This design was run with a modified .lib file in place of the original IHP SG13G2 PDK's. Gate delays, capacitances and power were changed (see the excerpt below), so these are not the results of the original IHP SG13G2. The PDK's .lef, .gds and wire RC files are unchanged.

## src/rtl/tt_um_seq_divider.sv

```systemverilog
// Sequential restoring divider: 8-bit dividend / 4-bit divisor, one quotient bit per clock.
// Tiny Tapeout user project using the standard tt_um pin set.
module tt_um_seq_divider (
    input  logic       clk,
    input  logic       rst_n,
    input  logic       ena,
    input  logic [7:0] ui_in,
    input  logic [7:0] uio_in,
    output logic [7:0] uo_out,
    output logic [7:0] uio_out,
    output logic [7:0] uio_oe
);

    localparam int unsigned DW = 8;  // dividend / quotient width
    localparam int unsigned VW = 4;  // divisor / remainder width
    localparam int unsigned CW = 3;  // bit counter width

    typedef enum logic [1:0] {
        IDLE = 2'd0,
        RUN  = 2'd1,
        DONE = 2'd2
    } state_t;

    state_t state_q, state_d;

    logic [DW-1:0] dividend_q, dividend_d;
    logic [VW-1:0] divisor_q,  divisor_d;
    logic [CW-1:0] cnt_q,      cnt_d;
    logic [DW-1:0] quot_q,     quot_d;
    logic [VW-1:0] rem_q,      rem_d;
    logic          busy_q,     busy_d;
    logic          done_q,     done_d;
    logic          dbz_q,      dbz_d;

    logic [VW-1:0] divisor_in;
    logic          start;
    logic          sel;
    logic          accept;
    logic          div_zero_in;
    logic [VW:0]   partial;
    logic          fits;

    assign divisor_in  = uio_in[3:0];
    assign start       = uio_in[4];
    assign sel         = uio_in[5];
    assign accept      = start && (state_q != RUN);
    assign div_zero_in = (divisor_in == '0);

    // One restoring step: shift in the next dividend bit and trial-subtract with a 5-bit compare.
    assign partial = {rem_q, dividend_q[cnt_q]};
    assign fits    = (partial >= {1'b0, divisor_q});

    // State register
    always_ff @(posedge clk or negedge rst_n) begin
        if (!rst_n) begin
            state_q <= IDLE;
        end else begin
            state_q <= state_d;
        end
    end

    // Next-state logic
    always_comb begin
        state_d = state_q;
        case (state_q)
            IDLE, DONE: begin
                if (start) begin
                    state_d = div_zero_in ? DONE : RUN;
                end
            end
            RUN: begin
                if (cnt_q == '0) begin
                    state_d = DONE;
                end
            end
            default: state_d = IDLE;
        endcase
    end

    // Datapath and status next values
    always_comb begin
        dividend_d = dividend_q;
        divisor_d  = divisor_q;
        cnt_d      = cnt_q;
        quot_d     = quot_q;
        rem_d      = rem_q;
        busy_d     = busy_q;
        done_d     = done_q;
        dbz_d      = dbz_q;

        if (accept) begin
            dividend_d = ui_in;
            divisor_d  = divisor_in;
            cnt_d      = CW'(DW - 1);
            if (div_zero_in) begin
                quot_d = '1;
                rem_d  = '1;
                dbz_d  = 1'b1;
                busy_d = 1'b0;
                done_d = 1'b1;
            end else begin
                quot_d = '0;
                rem_d  = '0;
                dbz_d  = 1'b0;
                busy_d = 1'b1;
                done_d = 1'b0;
            end
        end else if (state_q == RUN) begin
            if (fits) begin
                rem_d = VW'(partial - {1'b0, divisor_q});
            end else begin
                rem_d = partial[VW-1:0];
            end
            quot_d[cnt_q] = fits;
            cnt_d         = cnt_q - CW'(1);
            if (cnt_q == '0) begin
                busy_d = 1'b0;
                done_d = 1'b1;
            end
        end
    end

    // Datapath registers
    always_ff @(posedge clk or negedge rst_n) begin
        if (!rst_n) begin
            dividend_q <= '0;
            divisor_q  <= '0;
            cnt_q      <= '0;
            quot_q     <= '0;
            rem_q      <= '0;
            busy_q     <= 1'b0;
            done_q     <= 1'b0;
            dbz_q      <= 1'b0;
        end else begin
            dividend_q <= dividend_d;
            divisor_q  <= divisor_d;
            cnt_q      <= cnt_d;
            quot_q     <= quot_d;
            rem_q      <= rem_d;
            busy_q     <= busy_d;
            done_q     <= done_d;
            dbz_q      <= dbz_d;
        end
    end

    // Pin mapping; sel only steers the result mux
    assign uo_out  = sel ? {3'b000, dbz_q, rem_q} : quot_q;
    assign uio_out = {done_q, busy_q, 6'b00_0000};
    assign uio_oe  = 8'b1100_0000;

    logic unused_pins;
    assign unused_pins = &{1'b0, ena, uio_in[7:6]};

endmodule

```

## config.mk

```make
export PLATFORM = ihp-sg13g2
export DESIGN_NAME = tt_um_seq_divider
export DESIGN_NICKNAME = d
export VERILOG_FILES = /design/src/rtl/tt_um_seq_divider.sv
export SDC_FILE = /design/constraint.sdc
export NUM_CORES = 1
export LEC_CHECK = 0
export BUFFER_PORTS_ARGS = -buffer_cell sg13g2_buf_4
export CAP_MARGIN = 25
export CELL_PAD_IN_SITES_DETAIL_PLACEMENT = 1
export CELL_PAD_IN_SITES_GLOBAL_PLACEMENT = 2
export CORE_AREA = 20 20 135 138
export DETAILED_ROUTE_END_ITERATION = 10
export DIE_AREA = 0 0 155 158
export LIB_FILES = /design/modified/sg13g2_stdcell_typ_1p20V_25C.lib
export PLACE_DENSITY = 0.6
export SKIP_CTS_REPAIR_TIMING = 1
export SYNTH_ARGS = -nofsm -noshare
export SYNTH_HDL_FRONTEND = slang
export SYNTH_SLANG_ARGS = --single-unit
```

## constraint.sdc

```tcl
create_clock -name clk -period 4.4 [get_ports clk]
set_input_delay 0.88 -clock clk [delete_from_list [all_inputs] [get_ports clk]]
set_output_delay 0.88 -clock clk [all_outputs]
set_load 0.05 [all_outputs]
```

## ihp-sg13g2_excerpts/config.mk

```make
# Some lines of ihp-sg13g2/config.mk
# The design's config.mk overrides what is set with ?=.
export DONT_USE_CELLS += \
sg13g2_lgcp_1 \
sg13g2_sighold \
sg13g2_slgcp_1 \
sg13g2_dfrbp_2
export MIN_ROUTING_LAYER    ?= Metal2
export MAX_ROUTING_LAYER    ?= Metal5
```

## ihp-sg13g2_excerpts/tech.lef

```lef
# Some lines of ihp-sg13g2/lef/sg13g2_tech.lef
LAYER Metal1
  TYPE ROUTING ;
  DIRECTION HORIZONTAL ;
  PITCH 0.42 ;
  WIDTH 0.16 ;
END Metal1
LAYER Metal2
  TYPE ROUTING ;
  DIRECTION VERTICAL ;
  PITCH 0.48 ;
  WIDTH 0.20 ;
END Metal2
LAYER Metal3
  TYPE ROUTING ;
  DIRECTION HORIZONTAL ;
  PITCH 0.42 ;
  WIDTH 0.20 ;
END Metal3
LAYER Metal4
  TYPE ROUTING ;
  DIRECTION VERTICAL ;
  PITCH 0.48 ;
  WIDTH 0.20 ;
END Metal4
LAYER Metal5
  TYPE ROUTING ;
  DIRECTION HORIZONTAL ;
  PITCH 0.42 ;
  WIDTH 0.20 ;
END Metal5
# Some lines of ihp-sg13g2/lef/sg13g2_stdcell.lef
SITE CoreSite
  CLASS CORE ;
  SIZE 0.48 BY 3.78 ;
END CoreSite
```

## ihp-sg13g2_excerpts/setRC.tcl

```tcl
# Some lines of ihp-sg13g2/setRC.tcl
# kohm/um and pF/um, for estimates until the routed wires are extracted.
set_layer_rc -layer Metal2 -resistance 2.53519E-03 -capacitance 1.69121E-04
set_layer_rc -layer Metal3 -resistance 1.54329E-03 -capacitance 1.82832E-04
set_layer_rc -layer Metal4 -resistance 6.31424E-04 -capacitance 1.66454E-04
set_layer_rc -layer Metal5 -resistance 6.84051E-04 -capacitance 8.57431E-05
set_wire_rc -signal -resistance 2.07259E-03 -capacitance 1.73072E-04
set_wire_rc -clock -resistance 2.48603E-03 -capacitance 1.44812E-04
```

## ihp-sg13g2_excerpts/modified/cells.lib

```liberty
/* Modified .lib (not the original IHP SG13G2 values) */
/* Excerpt of the modified library that the flow read. Cells: for some kinds of gate, the type with
   the most total area after synthesis of the first run. Some cells of the worst setup path after
   layout of the first run are included. Delay tables are given for some arcs of that path, cut to
   the rows and columns near its slews and loads. Where several tables fit an arc's edges, the
   slowest sets its delay; tables that set no delay on this path are left out. Further tables are
   examples, with their first few index points only. Other cells, attributes and tables are omitted.
   */
/* /design/modified/sg13g2_stdcell_typ_1p20V_25C.lib (modified) */
library (sg13g2_stdcell_typ_1p20V_25C) {
  delay_model : table_lookup;
  capacitive_load_unit (1,pf);
  leakage_power_unit : "1pW";
  time_unit : "1ns";
  voltage_unit : "1V";
  input_threshold_pct_fall : 50;
  input_threshold_pct_rise : 50;
  nom_voltage : 1.2;
  output_threshold_pct_fall : 50;
  output_threshold_pct_rise : 50;
  slew_lower_threshold_pct_fall : 20;
  slew_lower_threshold_pct_rise : 20;
  slew_upper_threshold_pct_fall : 80;
  slew_upper_threshold_pct_rise : 80;
  power_lut_template (POWER_7x7ds1) {
    variable_1 : input_transition_time;
    variable_2 : total_output_net_capacitance;
  }
  lu_table_template (TIMING_DELAY_7x7ds1) {
    variable_1 : input_net_transition;
    variable_2 : total_output_net_capacitance;
  }
  power_lut_template (passive_POWER_7x1ds1) {
    variable_1 : input_transition_time;
  }
  cell (sg13g2_a21oi_1) {
    area : 9.072;
    cell_leakage_power : 100.74;
    pin (Y) {
      direction : "output";
      function : "!((A1*A2)+B1)";
      timing () {
        related_pin : "A1";
        timing_sense : negative_unate;
        timing_type : combinational;
        cell_rise (TIMING_DELAY_7x7ds1) {
          index_1 ("0.0186, 0.0966");
          index_2 ("0.001, 0.0234");
          values ( \
            "0.0562922, 0.214444", \
            "0.0871774, 0.253394" \
          );
        }
      }
    }
    pin (A1) {
      direction : "input";
      capacitance : 0.0029235;
    }
    pin (A2) {
      direction : "input";
      capacitance : 0.00295801;
    }
    pin (B1) {
      direction : "input";
      capacitance : 0.00279194;
    }
  }
  cell (sg13g2_and4_1) {
    area : 14.5152;
    cell_leakage_power : 156.466;
    pin (X) {
      direction : "output";
      function : "(A*B*C*D)";
      timing () {
        related_pin : "A";
        timing_sense : positive_unate;
        timing_type : combinational;
        cell_rise (TIMING_DELAY_7x7ds1) {
          index_1 ("0.0186, 0.0966, 0.174");
          index_2 ("0.001, 0.0234, 0.039");
          values ( \
            "0.13654, 0.23598, 0.290662", \
            "0.172632, 0.272896, 0.32748", \
            "0.20211, 0.303474, 0.358422" \
          );
        }
      }
    }
    pin (A) {
      direction : "input";
      capacitance : 0.00170623;
    }
    pin (B) {
      direction : "input";
      capacitance : 0.00179697;
    }
    pin (C) {
      direction : "input";
      capacitance : 0.00179366;
    }
    pin (D) {
      direction : "input";
      capacitance : 0.00179939;
    }
  }
  cell (sg13g2_buf_1) {
    area : 7.2576;
    cell_leakage_power : 161.063;
    pin (X) {
      direction : "output";
      function : "A";
      timing () {
        related_pin : "A";
        timing_sense : positive_unate;
        timing_type : combinational;
        cell_rise (TIMING_DELAY_7x7ds1) {
          index_1 ("0.0186, 0.0966, 0.174");
          index_2 ("0.0234, 0.039");
          values ( \
            "0.151063, 0.208147", \
            "0.195489, 0.252666", \
            "0.22372, 0.280789" \
          );
        }
      }
      internal_power () {
        related_pin : "A";
        rise_power (POWER_7x7ds1) {
          index_1 ("0.0186, 0.0966, 0.174");
          index_2 ("0.001, 0.0234, 0.039");
          values ( \
            "0.00445725, 0.00477705, 0.00476883", \
            "0.00424558, 0.00450771, 0.00456761", \
            "0.00427521, 0.0044675, 0.00447423" \
          );
        }
      }
    }
    pin (A) {
      direction : "input";
      capacitance : 0.00199178;
    }
  }
  cell (sg13g2_buf_4) {
    area : 14.5152;
    pin (X) {
      direction : "output";
      function : "A";
      timing () {
        related_pin : "A";
        timing_sense : positive_unate;
        timing_type : combinational;
        cell_rise (TIMING_DELAY_7x7ds1) {
          index_1 ("0.0186, 0.0966");
          index_2 ("0.001, 0.0936, 0.156");
          values ( \
            "0.0928301, 0.191878, 0.249547", \
            "0.147456, 0.248054, 0.305423" \
          );
        }
        cell_fall (TIMING_DELAY_7x7ds1) {
          index_1 ("0.0186, 0.0966, 0.174");
          index_2 ("0.001, 0.0936, 0.156");
          values ( \
            "0.0818024, 0.165906, 0.212297", \
            "0.130797, 0.216222, 0.262819", \
            "0.163128, 0.251286, 0.29784" \
          );
        }
      }
    }
    pin (A) {
      direction : "input";
      capacitance : 0.00325789;
    }
  }
  cell (sg13g2_dfrbpq_1) {
    area : 48.9888;
    cell_leakage_power : 689.197;
    pin (Q) {
      direction : "output";
      function : "IQ";
      timing () {
        related_pin : "CLK";
        timing_sense : non_unate;
        timing_type : rising_edge;
        cell_rise (TIMING_DELAY_7x7ds1) {
          index_1 ("0.0186, 0.0966");
          index_2 ("0.001, 0.0234");
          values ( \
            "0.182885, 0.259221", \
            "0.226843, 0.303851" \
          );
        }
      }
    }
    pin (CLK) {
      direction : "input";
      capacitance : 0.00204956;
      internal_power () {
        rise_power (passive_POWER_7x1ds1) {
          index_1 ("0.0186, 0.0966, 0.174");
          values ( \
            "0.0141399, 0.0136454, 0.0136792" \
          );
        }
      }
    }
    pin (D) {
      direction : "input";
      capacitance : 0.00105052;
    }
    pin (RESET_B) {
      direction : "input";
      capacitance : 0.00376413;
    }
    ff (IQ,IQN) {
      clear : "RESET_B'";
      clocked_on : "CLK";
      next_state : "D";
    }
  }
  cell (sg13g2_inv_1) {
    area : 5.4432;
    cell_leakage_power : 90.7246;
    pin (Y) {
      direction : "output";
      function : "!(A)";
      timing () {
        related_pin : "A";
        timing_sense : negative_unate;
        timing_type : combinational;
        cell_rise (TIMING_DELAY_7x7ds1) {
          index_1 ("0.0186, 0.0966, 0.174");
          index_2 ("0.001, 0.0234, 0.039");
          values ( \
            "0.0382503, 0.157908, 0.238335", \
            "0.0740901, 0.236925, 0.320556", \
            "0.0919943, 0.299516, 0.392901" \
          );
        }
      }
    }
    pin (A) {
      direction : "input";
      capacitance : 0.00283878;
    }
  }
  cell (sg13g2_mux2_1) {
    area : 18.144;
    cell_leakage_power : 248.802;
    pin (X) {
      direction : "output";
      function : "(!S*A0)+(S*A1)";
      timing () {
        related_pin : "S";
        timing_sense : negative_unate;
        timing_type : combinational;
        when : "(A0 * !A1)";
        cell_fall (TIMING_DELAY_7x7ds1) {
          index_1 ("0.0966, 0.174, 0.3294, 0.6408");
          index_2 ("0.001, 0.0234");
          values ( \
            "0.321625, 0.445054", \
            "0.361407, 0.484616", \
            "0.418472, 0.541857", \
            "0.50194, 0.625369" \
          );
        }
      }
      internal_power () {
        related_pin : "S";
        rise_power (POWER_7x7ds1) {
          index_1 ("0.0186, 0.0966");
          index_2 ("0.001, 0.0234");
          values ( \
            "0.00644451, 0.00671473", \
            "0.00637966, 0.00663618" \
          );
        }
      }
    }
    pin (A0) {
      direction : "input";
      capacitance : 0.00264152;
    }
    pin (A1) {
      direction : "input";
      capacitance : 0.00274038;
    }
    pin (S) {
      direction : "input";
      capacitance : 0.00479779;
    }
  }
  cell (sg13g2_nand2_1) {
    area : 7.2576;
    cell_leakage_power : 102.369;
    pin (Y) {
      direction : "output";
      function : "!(A*B)";
      timing () {
        related_pin : "A";
        timing_sense : negative_unate;
        timing_type : combinational;
        cell_rise (TIMING_DELAY_7x7ds1) {
          index_1 ("0.0186, 0.0966");
          index_2 ("0.001, 0.0234, 0.039");
          values ( \
            "0.0333955, 0.127685, 0.191241", \
            "0.0642472, 0.190384, 0.256208" \
          );
        }
      }
    }
    pin (A) {
      direction : "input";
      capacitance : 0.00213559;
    }
    pin (B) {
      direction : "input";
      capacitance : 0.00220381;
    }
  }
  cell (sg13g2_nor2_1) {
    area : 7.2576;
    cell_leakage_power : 55.5587;
    pin (Y) {
      direction : "output";
      function : "!(A+B)";
      timing () {
        related_pin : "A";
        timing_sense : negative_unate;
        timing_type : combinational;
        cell_rise (TIMING_DELAY_7x7ds1) {
          index_1 ("0.0186, 0.0966, 0.174");
          index_2 ("0.001, 0.0234");
          values ( \
            "0.0683751, 0.281855", \
            "0.106945, 0.332585", \
            "0.127903, 0.376849" \
          );
        }
      }
    }
    pin (A) {
      direction : "input";
      capacitance : 0.0022197;
    }
    pin (B) {
      direction : "input";
      capacitance : 0.00213091;
    }
  }
  cell (sg13g2_o21ai_1) {
    area : 9.072;
    cell_leakage_power : 112.71;
    pin (Y) {
      direction : "output";
      function : "!((A1+A2)*B1)";
      timing () {
        related_pin : "A1";
        timing_sense : negative_unate;
        timing_type : combinational;
        cell_rise (TIMING_DELAY_7x7ds1) {
          index_1 ("0.0186, 0.0966");
          index_2 ("0.001, 0.0234, 0.039");
          values ( \
            "0.0915729, 0.306369, 0.453448", \
            "0.130627, 0.350764, 0.498231" \
          );
        }
      }
    }
    pin (A1) {
      direction : "input";
      capacitance : 0.00252866;
    }
    pin (A2) {
      direction : "input";
      capacitance : 0.00250545;
    }
    pin (B1) {
      direction : "input";
      capacitance : 0.00240722;
    }
  }
  cell (sg13g2_or4_1) {
    area : 14.5152;
    cell_leakage_power : 176.235;
    pin (X) {
      direction : "output";
      function : "(A+B+C+D)";
      timing () {
        related_pin : "A";
        timing_sense : positive_unate;
        timing_type : combinational;
        cell_rise (TIMING_DELAY_7x7ds1) {
          index_1 ("0.0186, 0.0966, 0.174");
          index_2 ("0.001, 0.0234");
          values ( \
            "0.12902, 0.262035", \
            "0.211303, 0.344025", \
            "0.268162, 0.403243" \
          );
        }
      }
    }
    pin (A) {
      direction : "input";
      capacitance : 0.00219967;
    }
    pin (B) {
      direction : "input";
      capacitance : 0.00212258;
    }
    pin (C) {
      direction : "input";
      capacitance : 0.00209473;
    }
    pin (D) {
      direction : "input";
      capacitance : 0.00202495;
    }
  }
  cell (sg13g2_tiehi) {
    area : 7.2576;
    cell_leakage_power : 54.0015;
    pin (L_HI) {
      direction : "output";
      function : "1";
    }
  }
  cell (sg13g2_xnor2_1) {
    area : 14.5152;
    cell_leakage_power : 241.511;
    pin (Y) {
      direction : "output";
      function : "!(A^B)";
      timing () {
        related_pin : "A";
        timing_sense : non_unate;
        timing_type : combinational;
        cell_rise (TIMING_DELAY_7x7ds1) {
          index_1 ("0.0186, 0.0966");
          index_2 ("0.001, 0.0234, 0.039");
          values ( \
            "0.104984, 0.359781, 0.53335", \
            "0.15814, 0.421865, 0.596136" \
          );
        }
      }
    }
    pin (A) {
      direction : "input";
      capacitance : 0.004385;
    }
    pin (B) {
      direction : "input";
      capacitance : 0.00396888;
    }
  }
}
```

The following results are with the modified .lib, not the original.
== The excerpt's cells in the synthesized netlist of the first run ==
{| class="wikitable"
|+ Instances and area
! cell !! number !! total area (µm²)
|-
| dfrbpq_1 || 32 || 1567.6
|-
| mux2_1 || 21 || 381.0
|-
| buf_1 || 26 || 188.7
|-
| nor2_1 || 21 || 152.4
|-
| a21oi_1 || 13 || 117.9
|-
| nand2_1 || 14 || 101.6
|-
| o21ai_1 || 10 || 90.7
|-
| and4_1 || 4 || 58.1
|-
| inv_1 || 10 || 54.4
|-
| buf_4 || 3 || 43.5
|-
| or4_1 || 1 || 14.5
|-
| xnor2_1 || 1 || 14.5
|-
| tiehi || 1 || 7.3
|-
| other types (19) || 73 || 796.4
|-
| total || 230 || 3588.8
|}

== Cell delays on the worst setup path of the routed design of the first run ==
Loads are pin plus wire capacitance. Wire resistance can move a delay away from a plain table lookup.

* Kind: in2out
* Arrival at the input port: 0.8800 ns

{| class="wikitable"
|+ Arc by arc
! cell !! arc !! edges !! wire delay to the input (ns) !! input slew (ns) !! load capacitance (pF) !! cell delay (ns) !! arrival at the output (ns)
|-
| buf_4 || A -> X || rise -> rise || 0.0000 || 0.0001 || 0.0252 || 0.1055 || 0.9856
|-
| buf_1 || A -> X || rise -> rise || 0.0004 || 0.0524 || 0.0318 || 0.2007 || 1.1867
|-
| mux2_1 || S -> X || rise -> fall || 0.0006 || 0.1771 || 0.0137 || 0.4321 || 1.6194
|-
| buf_4 || A -> X || fall -> fall || 0.0003 || 0.1254 || 0.0526 || 0.1905 || 1.8102
|}

* Arrival: 1.8109 ns
* Data required time: 3.5200 ns
* Path slack: 1.7091 ns

The following results are with the modified .lib, not the original.
==> flow_metrics.env, run 1 <==
export IMPL_taps=0
export IMPL_clk_insertion_delay_late_ns=0.30
export IMPL_cp_arrival_ns=1.81
export IMPL_setup_total_negative_slack_ns=0
export IMPL_die_width_microns=155
export IMPL_cts_tree="done"
export IMPL_slew_hr_pct=79.2
export IMPL_holdCritPathClass="reg -> reg"
export IMPL_detail_route_first_pass_iterations=4
export IMPL_ant_nets=0
export IMPL_final_area_sq_um=4070
export IMPL_detailroute_via_count=1633
export IMPL_ctsRootBufferMaster="buf_4"
export IMPL_setup_viol=0
export IMPL_globalplace_congestion=0.481
export IMPL_seq_area_frac_synth_pct=43.7
export IMPL_placed_cell_area_sq_um=3940
export IMPL_critical_path_required_ns=3.52
export IMPL_post_route_min_period_ns=2.69
export IMPL_fillers=969
export IMPL_max_fanout_violation_count=0
export IMPL_totalWireLength_mm=7.85
export IMPL_finClkSkew_ns=0.00831
export IMPL_initial_cell_density_of_the_core_pct=27.6
export IMPL_grt_total_usage_pct=4.67
export IMPL_synth_ff_latch_count=32
export IMPL_grt_remaining_overflow=0
export IMPL_setup_worst_path_start_class="input port"
export IMPL_finalNonFillerCells=268
export IMPL_first_global_vias=1765
export IMPL_final_cell_mix="buf_4 (34), dfrbpq_1 (32), buf_1 (22)"
export IMPL_boundaryPins=43
export IMPL_final_core_utilization_pct=31.3
export IMPL_cellLeakagePower_nw=528
export IMPL_die_area_sq_um=24500
export IMPL_postSynth_topFlopCell="dfrbpq_1"
export IMPL_register_area_sq_um=1570
export IMPL_max_clk_rate_mhz=372
export IMPL_avgViaCountPerCell=6.09
export IMPL_final_net_count=289
export IMPL_detailedPlacementHpwl_mm=6.23
export IMPL_post_route_period_util_pct=61.2
export IMPL_pin_count_of_the_biggest_net_entering_global_routing=9
export IMPL_critPathCaptureType="output pin"
export IMPL_areaGrowthSynthToFinish_pct=13.5
export IMPL_drc_errors=0
export IMPL_post_synthesis_instance_total=230
export IMPL_grt_setup_unrepaired="false"
export IMPL_final_common_cell="buf_4"
export IMPL_wire_length_of_the_first_global_routing_pass_mm=12.3
export IMPL_antenna_found_initial=0
export IMPL_row_count=30
export IMPL_critical_path_class="in -> out"
export IMPL_cts_sinks=32
export IMPL_synth_area_sq_um=3590
export IMPL_synth_avg_cell_area_sq_um=15.6
export IMPL_vdd_ir_drop_worst_uv=1930
export IMPL_htreeDepth=3
export IMPL_layout_drive_gt1_share_pct=14.2
export IMPL_insertedDiodeCount=0
export IMPL_report_final_slew_viol_count=0
export IMPL_hold_viol=0
export IMPL_power_per_cell_area_nw_per_um2=383
export IMPL_first_iter_violations=55
export IMPL_clkSlewWorstSetupHoldPaths_ns=0.05
export IMPL_core_region_area_sq_um=13000
export IMPL_path_max_fanout=5
export IMPL_tritoncts_num_buffers=9
export IMPL_routedWlPerCell_microns=29.3
export IMPL_status="finished, final reports clean"
export IMPL_clock_path_buffers=2
export IMPL_buffer_ports_inserted=25
export IMPL_worst_slew_pin_transition_ns=0.521
export IMPL_post_place_cells=259
export IMPL_synth_cell_types=32
export IMPL_floorplan_die_height_microns=158
export IMPL_multiInputGateArea_sq_um=1700
export IMPL_maxCapViolCount=0
export IMPL_ys_warn_count=1
[layer usage]
| layer | GRT usage, % | wire length, microns | vias up |
|---|---|---|---|
| Metal1 | - | - | 877 |
| Metal2 | 11.8 | 4440 | 746 |
| Metal3 | 7.45 | 3390 | 10 |
| Metal4 | 0 | 28 | 0 |
| Metal5 | 0 | 0 | - |
[worst max-delay path, cell delays in order]
cell,delay [ns]
buf_4,0.11
buf_1,0.20
mux2_1,0.43
buf_4,0.19
[layout make-up]
class / count / share of cell area (%)
Clock buffer: 9 / 3.21
Inverter: 10 / 1.34
Multi-Input combinational cell: 156 / 41.6
Sequential cell: 32 / 38.5
Tie cell: 14 / 2.49
Timing Repair Buffer: 47 / 12.8
[final timing paths]
check                                             from                        end  slack (ns)  cells after the start
max in group asynchronous                        rst_n         busy_q$_DFFE_PN0P_        2.70                      4
worst min-delay path            state_q[0]$_DFFE_PN0P_     state_q[1]$_DFFE_PN0P_        0.37                      1
min in group asynchronous                        rst_n  dividend_q[0]$_DFFE_PN0P_        0.80                      1
worst min register to register  state_q[0]$_DFFE_PN0P_     state_q[1]$_DFFE_PN0P_        0.37                      1
worst max register to register    cnt_q[1]$_DFFE_PN0P_      quot_q[5]$_DFFE_PN0P_        1.91                      9
worst max-delay path                         uio_in[5]                  uo_out[1]        1.71                      4
[Yosys cell counts (all sizes together) (7+ instances only)]
| cell type | number | share of area, % |
|---|---|---|
| inv | 10 | 1.5 |
| nand2 | 14 | 2.8 |
| dfrbpq | 32 | 44 |
| a21oi | 13 | 3.3 |
| nor2 | 22 | 4.6 |
| nor3 | 15 | 3.8 |
| mux2 | 21 | 11 |
| nand3 | 11 | 2.8 |
| buf | 30 | 7.1 |
| nor2b | 9 | 2.3 |
| nand2b | 7 | 1.9 |
| o21ai | 10 | 2.5 |
[flip-flops by register name (all words and copies together) (netlist names)]
register,count
cnt_q,3
rem_q,4
state_q,2
dbz_q,1
quot_q,8
busy_q,1
dividend_q,8
done_q,1
divisor_q,4
[cells by family after synthesis]
group	count (synthesis)	share of synthesized area (%)
DFF	32	43.7
buffers and inverters	40	8.65
other	2	0.404
muxes	22	11.7
AOI/OAI and AO/OA	29	8.04
and+or+nand+nor	104	27.1
xor gates and xnor gates	1	0.404
[through the flow]
stage | setup slack, ns | hold WS [ns] | total power [W]
final | 1.71 | 0.374 | 0.00156
after global routing | 1.55 | 0.398 | 0.00167
after CTS | 1.71 | 0.374 | 0.00158
after detailed placement | 1.71 | 0.355 | 0.00146
after global placement | 1.72 | 0.354 | 0.00145
after floorplan | 1.87 | 0.329 | 0.00129
[report_power, final]
group	internal, W	total (W)	switching, W
Sequential	0.000759	0.000819	0.0000598
Clock	0.0000579	0.000120	0.0000621
Combinational	0.000266	0.000619	0.000353
Note: power is estimated with default switching activity, not from simulation.
==> inputs of run 2 (changes only) <==
ABC_AREA = 1   (was default)
CORE_AREA = 20 20 130 133   (was 20 20 135 138)
DIE_AREA = 0 0 150 153   (was 0 0 155 158)
PLACE_DENSITY = 0.63   (was 0.6)
clock period = 2.65 ns   (was 4.4 ns; I/O delays follow)
The following results are with the modified .lib, not the original.
==> run 2 against run 1 <==
- clock-buffer cell count is the same
- via count shrank 8.5%
- power rose by 49%
- sequential cell count unchanged
- final area fell by 5.0%
- combinational power up 30%
- global-route usage is 0.23 points lower
- sequential share of layout area increased by 2.0 points
- largest power group unchanged
- final cell count shrank 0.75%
- first-iteration DRC count decreased by 29%
- clock skew rose by 0.0058 ns
- clock power is 64% higher
==> flow_metrics.env, run 2 <==
export IMPL_areaGrowthSynthToFinish_pct=16.9
export IMPL_placement_setup_worst_slack_ns=0.395
export IMPL_setup_worst_path_start_class="register"
export IMPL_r2r_start="cnt_q[0]$_DFFE_PN0P_"
export IMPL_post_route_period_util_pct=84.3
export IMPL_avgViaCountPerCell=5.62
export IMPL_synth_cell_types=23
export IMPL_hold_path_end="dbz_q$_DFFE_PN0P_"
export IMPL_postSynth_topFlopCell="dfrbpq_1"
export IMPL_synth_area_sq_um=3310
export IMPL_status="finished, final reports clean"
export IMPL_floorplan_die_height_microns=153
export IMPL_wl_metal4_microns=59
export IMPL_setup_total_negative_slack_ns=0
export IMPL_synthDominantCellAreaShare_pct=47.3
export IMPL_synth_ff_latch_count=32
export IMPL_synth_avg_cell_area_sq_um=14.8
export IMPL_initial_cell_density_of_the_core_pct=27.6
export IMPL_cts_sinks=32
export IMPL_ctsRootBufferMaster="buf_4"
export IMPL_core_region_area_sq_um=12000
export IMPL_final_net_count=287
export IMPL_critical_path_max_stage_delay_ns=0.33
export IMPL_ant_nets=0
export IMPL_cts_tree="done"
export IMPL_post_route_min_period_ns=2.23
export IMPL_synth_most_common_cell="dfrbpq_1"
export IMPL_maxCapViolCount=0
export IMPL_grt_setup_unrepaired="false"
export IMPL_ff2ff_path_depth=15
export IMPL_timing_critical_path_cells="nand2_2, nor2_2, nand2_2, nand2_2, nor2_2, nand3_1, nand2_2, nand2_2, nand2_2, nand2_2, nand2_2, nand2_2, buf_1, nand3_1, a22oi_1"
export IMPL_detailroute_via_count=1495
export IMPL_cp_arrival_ns=2.38
export IMPL_drt_metal2_wl_mm=3.58
export IMPL_finClkSkew_ns=0.0141
export IMPL_post_synth_most_frequent_cells="dfrbpq_1 (32), nor2_1 (24), nand2_1 (23)"
export IMPL_fin_hold_ws_ns=0.368
export IMPL_post_synth_main_area_contributors="dfrbpq_1 (47%), mux2_1 (6.6%), nor2_1 (5.3%)"
export IMPL_worst_slew_pin_transition_ns=0.421
export IMPL_clkSlewWorstSetupHoldPaths_ns=0.06
export IMPL_first_iter_violations=39
export IMPL_layout_drive_gt1_share_pct=19.9
export IMPL_grt_remaining_overflow=0
export IMPL_clock_path_buffers=2
export IMPL_die_width_microns=150
export IMPL_routedWlPerCell_microns=25.9
export IMPL_setup_reg_to_reg_worst_slack_ns=0.42
export IMPL_hold_path_startpoint="dbz_q$_DFFE_PN0P_"
export IMPL_critical_path_required_ns=2.80
export IMPL_post_route_worst_setup_slack_ns=0.415
export IMPL_setup_viol=0
export IMPL_tritoncts_num_buffers=9
export IMPL_hold_viol=0
export IMPL_max_clk_rate_mhz=447
export IMPL_ys_warn_count=1
export IMPL_pin_count_of_the_biggest_net_entering_global_routing=9
export IMPL_slew_hr_pct=83.2
export IMPL_hold_depth=1
export IMPL_die_area_sq_um=23000
export IMPL_grt_total_usage_pct=4.45
export IMPL_path_max_fanout=6
export IMPL_critical_path_class="reg -> reg"
export IMPL_buffer_ports_inserted=25
export IMPL_seq_area_frac_synth_pct=47.3
export IMPL_clk_insertion_delay_late_ns=0.31
export IMPL_wire_length_of_the_first_global_routing_pass_mm=10.9
export IMPL_post_synthesis_instance_total=223
export IMPL_holdCritPathClass="reg -> reg"
export IMPL_drc_errors=0
export IMPL_report_final_slew_viol_count=0
export IMPL_cellLeakagePower_nw=481
export IMPL_boundaryPins=43
export IMPL_insertedDiodeCount=0
export IMPL_globalplace_congestion=0.499
export IMPL_detail_route_first_pass_iterations=4
export IMPL_vdd_ir_drop_worst_uv=2990
export IMPL_p_total_w=0.00232
export IMPL_rr_endpoint="quot_q[6]$_DFFE_PN0P_"
export IMPL_power_per_cell_area_nw_per_um2=600
export IMPL_critPathCaptureType="register"
export IMPL_fillers=896
export IMPL_taps=0
export IMPL_htreeDepth=3
export IMPL_first_global_vias=1714
export IMPL_yosysTopAreaCell="dfrbpq_1"
export IMPL_antenna_found_initial=0
export IMPL_max_fanout_violation_count=0
export IMPL_critPathMostFrequentCell="nand2_2"
export IMPL_detail_route_metal3_wl_mm=3.25
export IMPL_final_common_cell="buf_4"
export IMPL_totalWireLength_mm=6.89
export IMPL_final_cell_mix="buf_4 (34), dfrbpq_1 (32), nor2_1 (24)"
export IMPL_timing_critical_path_slowest_stage_cell="dfrbpq_1"
export IMPL_detailedPlacementHpwl_mm=5.57
export IMPL_layout_top_registers="dividend_q: 8 flops, quot_q: 8 flops"
export IMPL_row_count=29
==> run 2: cell types whose count changed in the layout (fill, tap and decap cells not counted), moves of 5 or more <==
cell	before	now
nor3_1	15	4
inv_1	10	19
mux2_1	21	12
nand2_1	14	23
nand2_2	0	9
nor2b_1	9	1
a22oi_1	2	8
a21oi_1	13	18
nor2_2	1	6
==> run 2: worst max-delay path, delay by kind of cell, from the launching register on <==
family	cells	cell delay, ns
compound gates	1	0.12
buf+inv	1	0.21
flops	1	0.33
simple gates	13	1.40
==> run 2: where the power goes <==
part | switching [W] | internal [W]
Combinational | 0.000503 | 0.000301
Clock | 0.000100 | 0.0000960
Sequential | 0.0000914 | 0.00123
==> run 2: cells by family (layout without fill, tap and decap cells) <==
logic type	after synthesis	count (layout)	share of synthesized area (%)
DFF	32	32	47.3
xor gates and xnor gates	5	5	2.19
AOI/OAI and AO/OA	41	41	12.0
and+or+nand+nor	88	88	22.7
buffers and inverters	43	74	8.71
muxes	12	12	6.58
other	2	14	0.438
==> run 2: metal layers <==
metal   GRT usage [%]  part of all wire, %
Metal3           7.51                   47
Metal5              0                    0
Metal2           10.6                   52
Metal4              0                 0.86
==> run 2: worst max-delay path by stage <==
stage	from	endpoint	slack (ns)
after global routing	cnt_q[1]$_DFFE_PN0P_	quot_q[2]$_DFFE_PN0P_	0.11
after CTS	cnt_q[1]$_DFFE_PN0P_	quot_q[6]$_DFFE_PN0P_	0.38
after detailed placement	cnt_q[1]$_DFFE_PN0P_	quot_q[6]$_DFFE_PN0P_	0.39
after floorplan	uio_in[2]	quot_q[3]$_DFFE_PN0P_	0.84
after global placement	cnt_q[1]$_DFFE_PN0P_	quot_q[6]$_DFFE_PN0P_	0.44
final	cnt_q[0]$_DFFE_PN0P_	quot_q[6]$_DFFE_PN0P_	0.42
==> run 2: final cells by class <==
cell class,instances,area [sq um],share of cell area (%)
repair buffers,43,494,12.8
clock buffers,9,131,3.38
flip-flops and latches,32,1570,40.5
inverters,22,136,3.52
tie cells,14,102,2.63
multi-input cells,146,1440,37.2
==> run 2: per-stage QoR <==
step | cell area (sq um) | std cells | utilization, %
floorplan | 3400 | 235 | -
CTS | 3870 | 266 | 32.3
global placement | 3740 | 257 | 31.2
global route | 3870 | 266 | 32.3
finish | 3870 | 266 | 32.3
detailed placement | 3740 | 257 | 31.2
==> inputs of run 3 (changes only) <==
ABC_AREA = 0   (was 1)
CORE_AREA = 20 20 135 138   (was 20 20 130 133)
DIE_AREA = 0 0 155 158   (was 0 0 150 153)
clock period = 1.9 ns   (was 2.65 ns; I/O delays follow)
The following results are with the modified .lib, not the original.
==> run 3 against run 2 <==
- the flow now finishes with violations (setup timing)
- final cell count is 19% higher
- sequential power is 43% higher
- die area is 6.7% higher
- sequential share of layout area is 6.0 points lower
- sequential cell count stayed put
- non-clock buffer count is 46 higher
- first-iteration DRC count is 95% higher
- fmax is 0.13% lower
- global-route usage is 0.24 points higher
- critical endpoint is now quot_q[1]$_DFFE_PN0P_
- largest cell class is now multi-input gates
==> flow_metrics.env, run 3 (synthesis gave the netlist of run 1 again) <==
export IMPL_violations="setup timing"
export IMPL_grt_setup_unrepaired="true"
export IMPL_worst_slew_pin_transition_ns=0.440
export IMPL_cts_tree="done"
export IMPL_setup_viol=12
export IMPL_detail_route_first_pass_iterations=4
export IMPL_row_count=30
export IMPL_max_clk_rate_mhz=447
export IMPL_die_area_sq_um=24500
export IMPL_maxCapViolCount=0
export IMPL_clk_insertion_delay_late_ns=0.30
export IMPL_final_common_cell="buf_1"
export IMPL_die_width_microns=155
export IMPL_slew_hr_pct=82.4
export IMPL_max_fanout_violation_count=0
export IMPL_clkSlewWorstSetupHoldPaths_ns=0.05
export IMPL_cp_arrival_ns=2.36
export IMPL_core_region_area_sq_um=13000
export IMPL_hold_viol=0
export IMPL_areaGrowthSynthToFinish_pct=26.7
export IMPL_path_max_fanout=8
export IMPL_boundaryPins=43
export IMPL_final_area_sq_um=4550
export IMPL_post_route_min_period_ns=2.24
export IMPL_critical_path_required_ns=2.02
export IMPL_layout_top_registers="dividend_q: 8 flops, quot_q: 8 flops"
export IMPL_hold_depth=3
export IMPL_report_final_slew_viol_count=0
export IMPL_first_global_vias=1968
export IMPL_post_route_worst_setup_slack_ns=-0.338
export IMPL_detailroute_via_count=1808
export IMPL_vdd_ir_drop_worst_uv=7860
export IMPL_taps=0
export IMPL_htreeDepth=3
export IMPL_avgViaCountPerCell=5.70
export IMPL_worstSetupStartpoint="cnt_q[1]$_DFFE_PN0P_"
export IMPL_finClkSkew_ns=0.00583
export IMPL_status="complete, but fails checks"
export IMPL_final_net_count=331
export IMPL_tritoncts_num_buffers=9
export IMPL_grt_remaining_overflow=0
export IMPL_layout_drive_gt1_share_pct=18.6
export IMPL_totalWireLength_mm=8.15
export IMPL_routedWlPerCell_microns=25.7
export IMPL_hold_path_end="divisor_q[1]$_DFFE_PN0P_"
export IMPL_hold_path_startpoint="uio_in[1]"
export IMPL_globalplace_congestion=0.487
export IMPL_critPathCaptureType="register"
export IMPL_cts_sinks=32
export IMPL_drt_metal2_wl_mm=4.78
export IMPL_ctsRootBufferMaster="buf_4"
export IMPL_cellLeakagePower_nw=505
export IMPL_first_iter_violations=76
export IMPL_power_per_cell_area_nw_per_um2=868
export IMPL_wire_length_of_the_first_global_routing_pass_mm=12.6
export IMPL_holdCritPathClass="in -> reg"
export IMPL_pin_count_of_the_biggest_net_entering_global_routing=9
export IMPL_placement_setup_worst_slack_ns=-0.325
export IMPL_setup_reg_to_reg_worst_slack_ns=-0.34
export IMPL_grt_total_usage_pct=4.69
export IMPL_critical_path_class="reg -> reg"
export IMPL_detail_route_metal3_wl_mm=3.29
export IMPL_r2r_start="cnt_q[1]$_DFFE_PN0P_"
export IMPL_setup_worst_path_start_class="register"
export IMPL_ant_nets=0
export IMPL_final_cell_mix="buf_1 (64), buf_4 (35), dfrbpq_1 (30)"
export IMPL_ff2ff_path_depth=12
export IMPL_initial_cell_density_of_the_core_pct=27.6
export IMPL_post_route_period_util_pct=118
export IMPL_antenna_found_initial=0
export IMPL_placed_cell_area_sq_um=4220
export IMPL_drc_errors=0
export IMPL_buffer_ports_inserted=25
export IMPL_detailedPlacementHpwl_mm=6.56
export IMPL_floorplan_die_height_microns=158
export IMPL_rr_endpoint="quot_q[1]$_DFFE_PN0P_"
export IMPL_clock_path_buffers=2
export IMPL_wl_metal4_microns=74
export IMPL_insertedDiodeCount=0
[run 3: cell count changes in the layout (fill, tap and decap cells not counted), moves of 7 or more]
cell	change
nand2_1	-9
mux2_1	+9
a21oi_1	-7
nor2b_1	+7
inv_1	-9
nor3_1	+8
buf_1	+46
nand2_2	-9
[run 3: metal layers]
| layer | part of all wire [%] | global-route usage, % | up-vias |
|---|---|---|---|
| Metal2 | 59 | 12.8 | 819 |
| Metal4 | 0.91 | 0 | 0 |
| Metal3 | 40 | 6.75 | 16 |
| Metal5 | 0 | 0 | - |
| Metal1 | - | - | 973 |
[run 3: layout make-up]
type | instances | area, sq um
sequential | 32 | 1570
clock buffer | 16 | 181
inverter | 10 | 54.4
tie | 14 | 102
multi-input combinational | 156 | 1770
fill | 960 | 8460
timing repair buffer | 89 | 875
[run 3: worst max path at each step]
stage / cells after the start / end
after floorplan: 10 / rem_q[0]$_DFFE_PN0P_
after global placement: 10 / quot_q[4]$_DFFE_PN0P_
after detailed placement: 8 / rem_q[0]$_DFFE_PN0P_
after CTS: 8 / rem_q[0]$_DFFE_PN0P_
after global routing: 10 / quot_q[1]$_DFFE_PN0P_
final: 12 / quot_q[1]$_DFFE_PN0P_
[run 3: worst max-delay path, cell delays in order, from the launching register on]
cell	delay (ns)
dfrbpq_2	0.24
buf_1	0.10
buf_4	0.14
mux4_1	0.27
nand2b_2	0.13
nand4_1	0.23
nand4_1	0.19
buf_1	0.13
nand4_1	0.16
buf_2	0.20
buf_1	0.12
nor2b_1	0.09
nor3_1	0.07
[run 3: where the power goes]
part	internal (W)	switching (W)
logic	0.000806	0.000934
clock network	0.000166	0.000153
registers	0.00176	0.000127
[run 3: metrics by stage]
step / util [%] / std cells / total power (W) / TNS (ns) / hold slack [ns]
4_1_cts: 33.9 / 310 / 0.00386 / -3.21 / 0.289
6_report: 35.0 / 317 / 0.00395 / -3.43 / 0.301
3_3_place_gp: 32.5 / 294 / 0.00351 / -2.54 / 0.369
3_5_place_dp: 32.5 / 294 / 0.00354 / -2.96 / 0.363
2_1_floorplan: - / 242 / 0.00301 / -0.291 / 0.329
5_1_grt: 35.0 / 317 / 0.00422 / -5.68 / 0.287
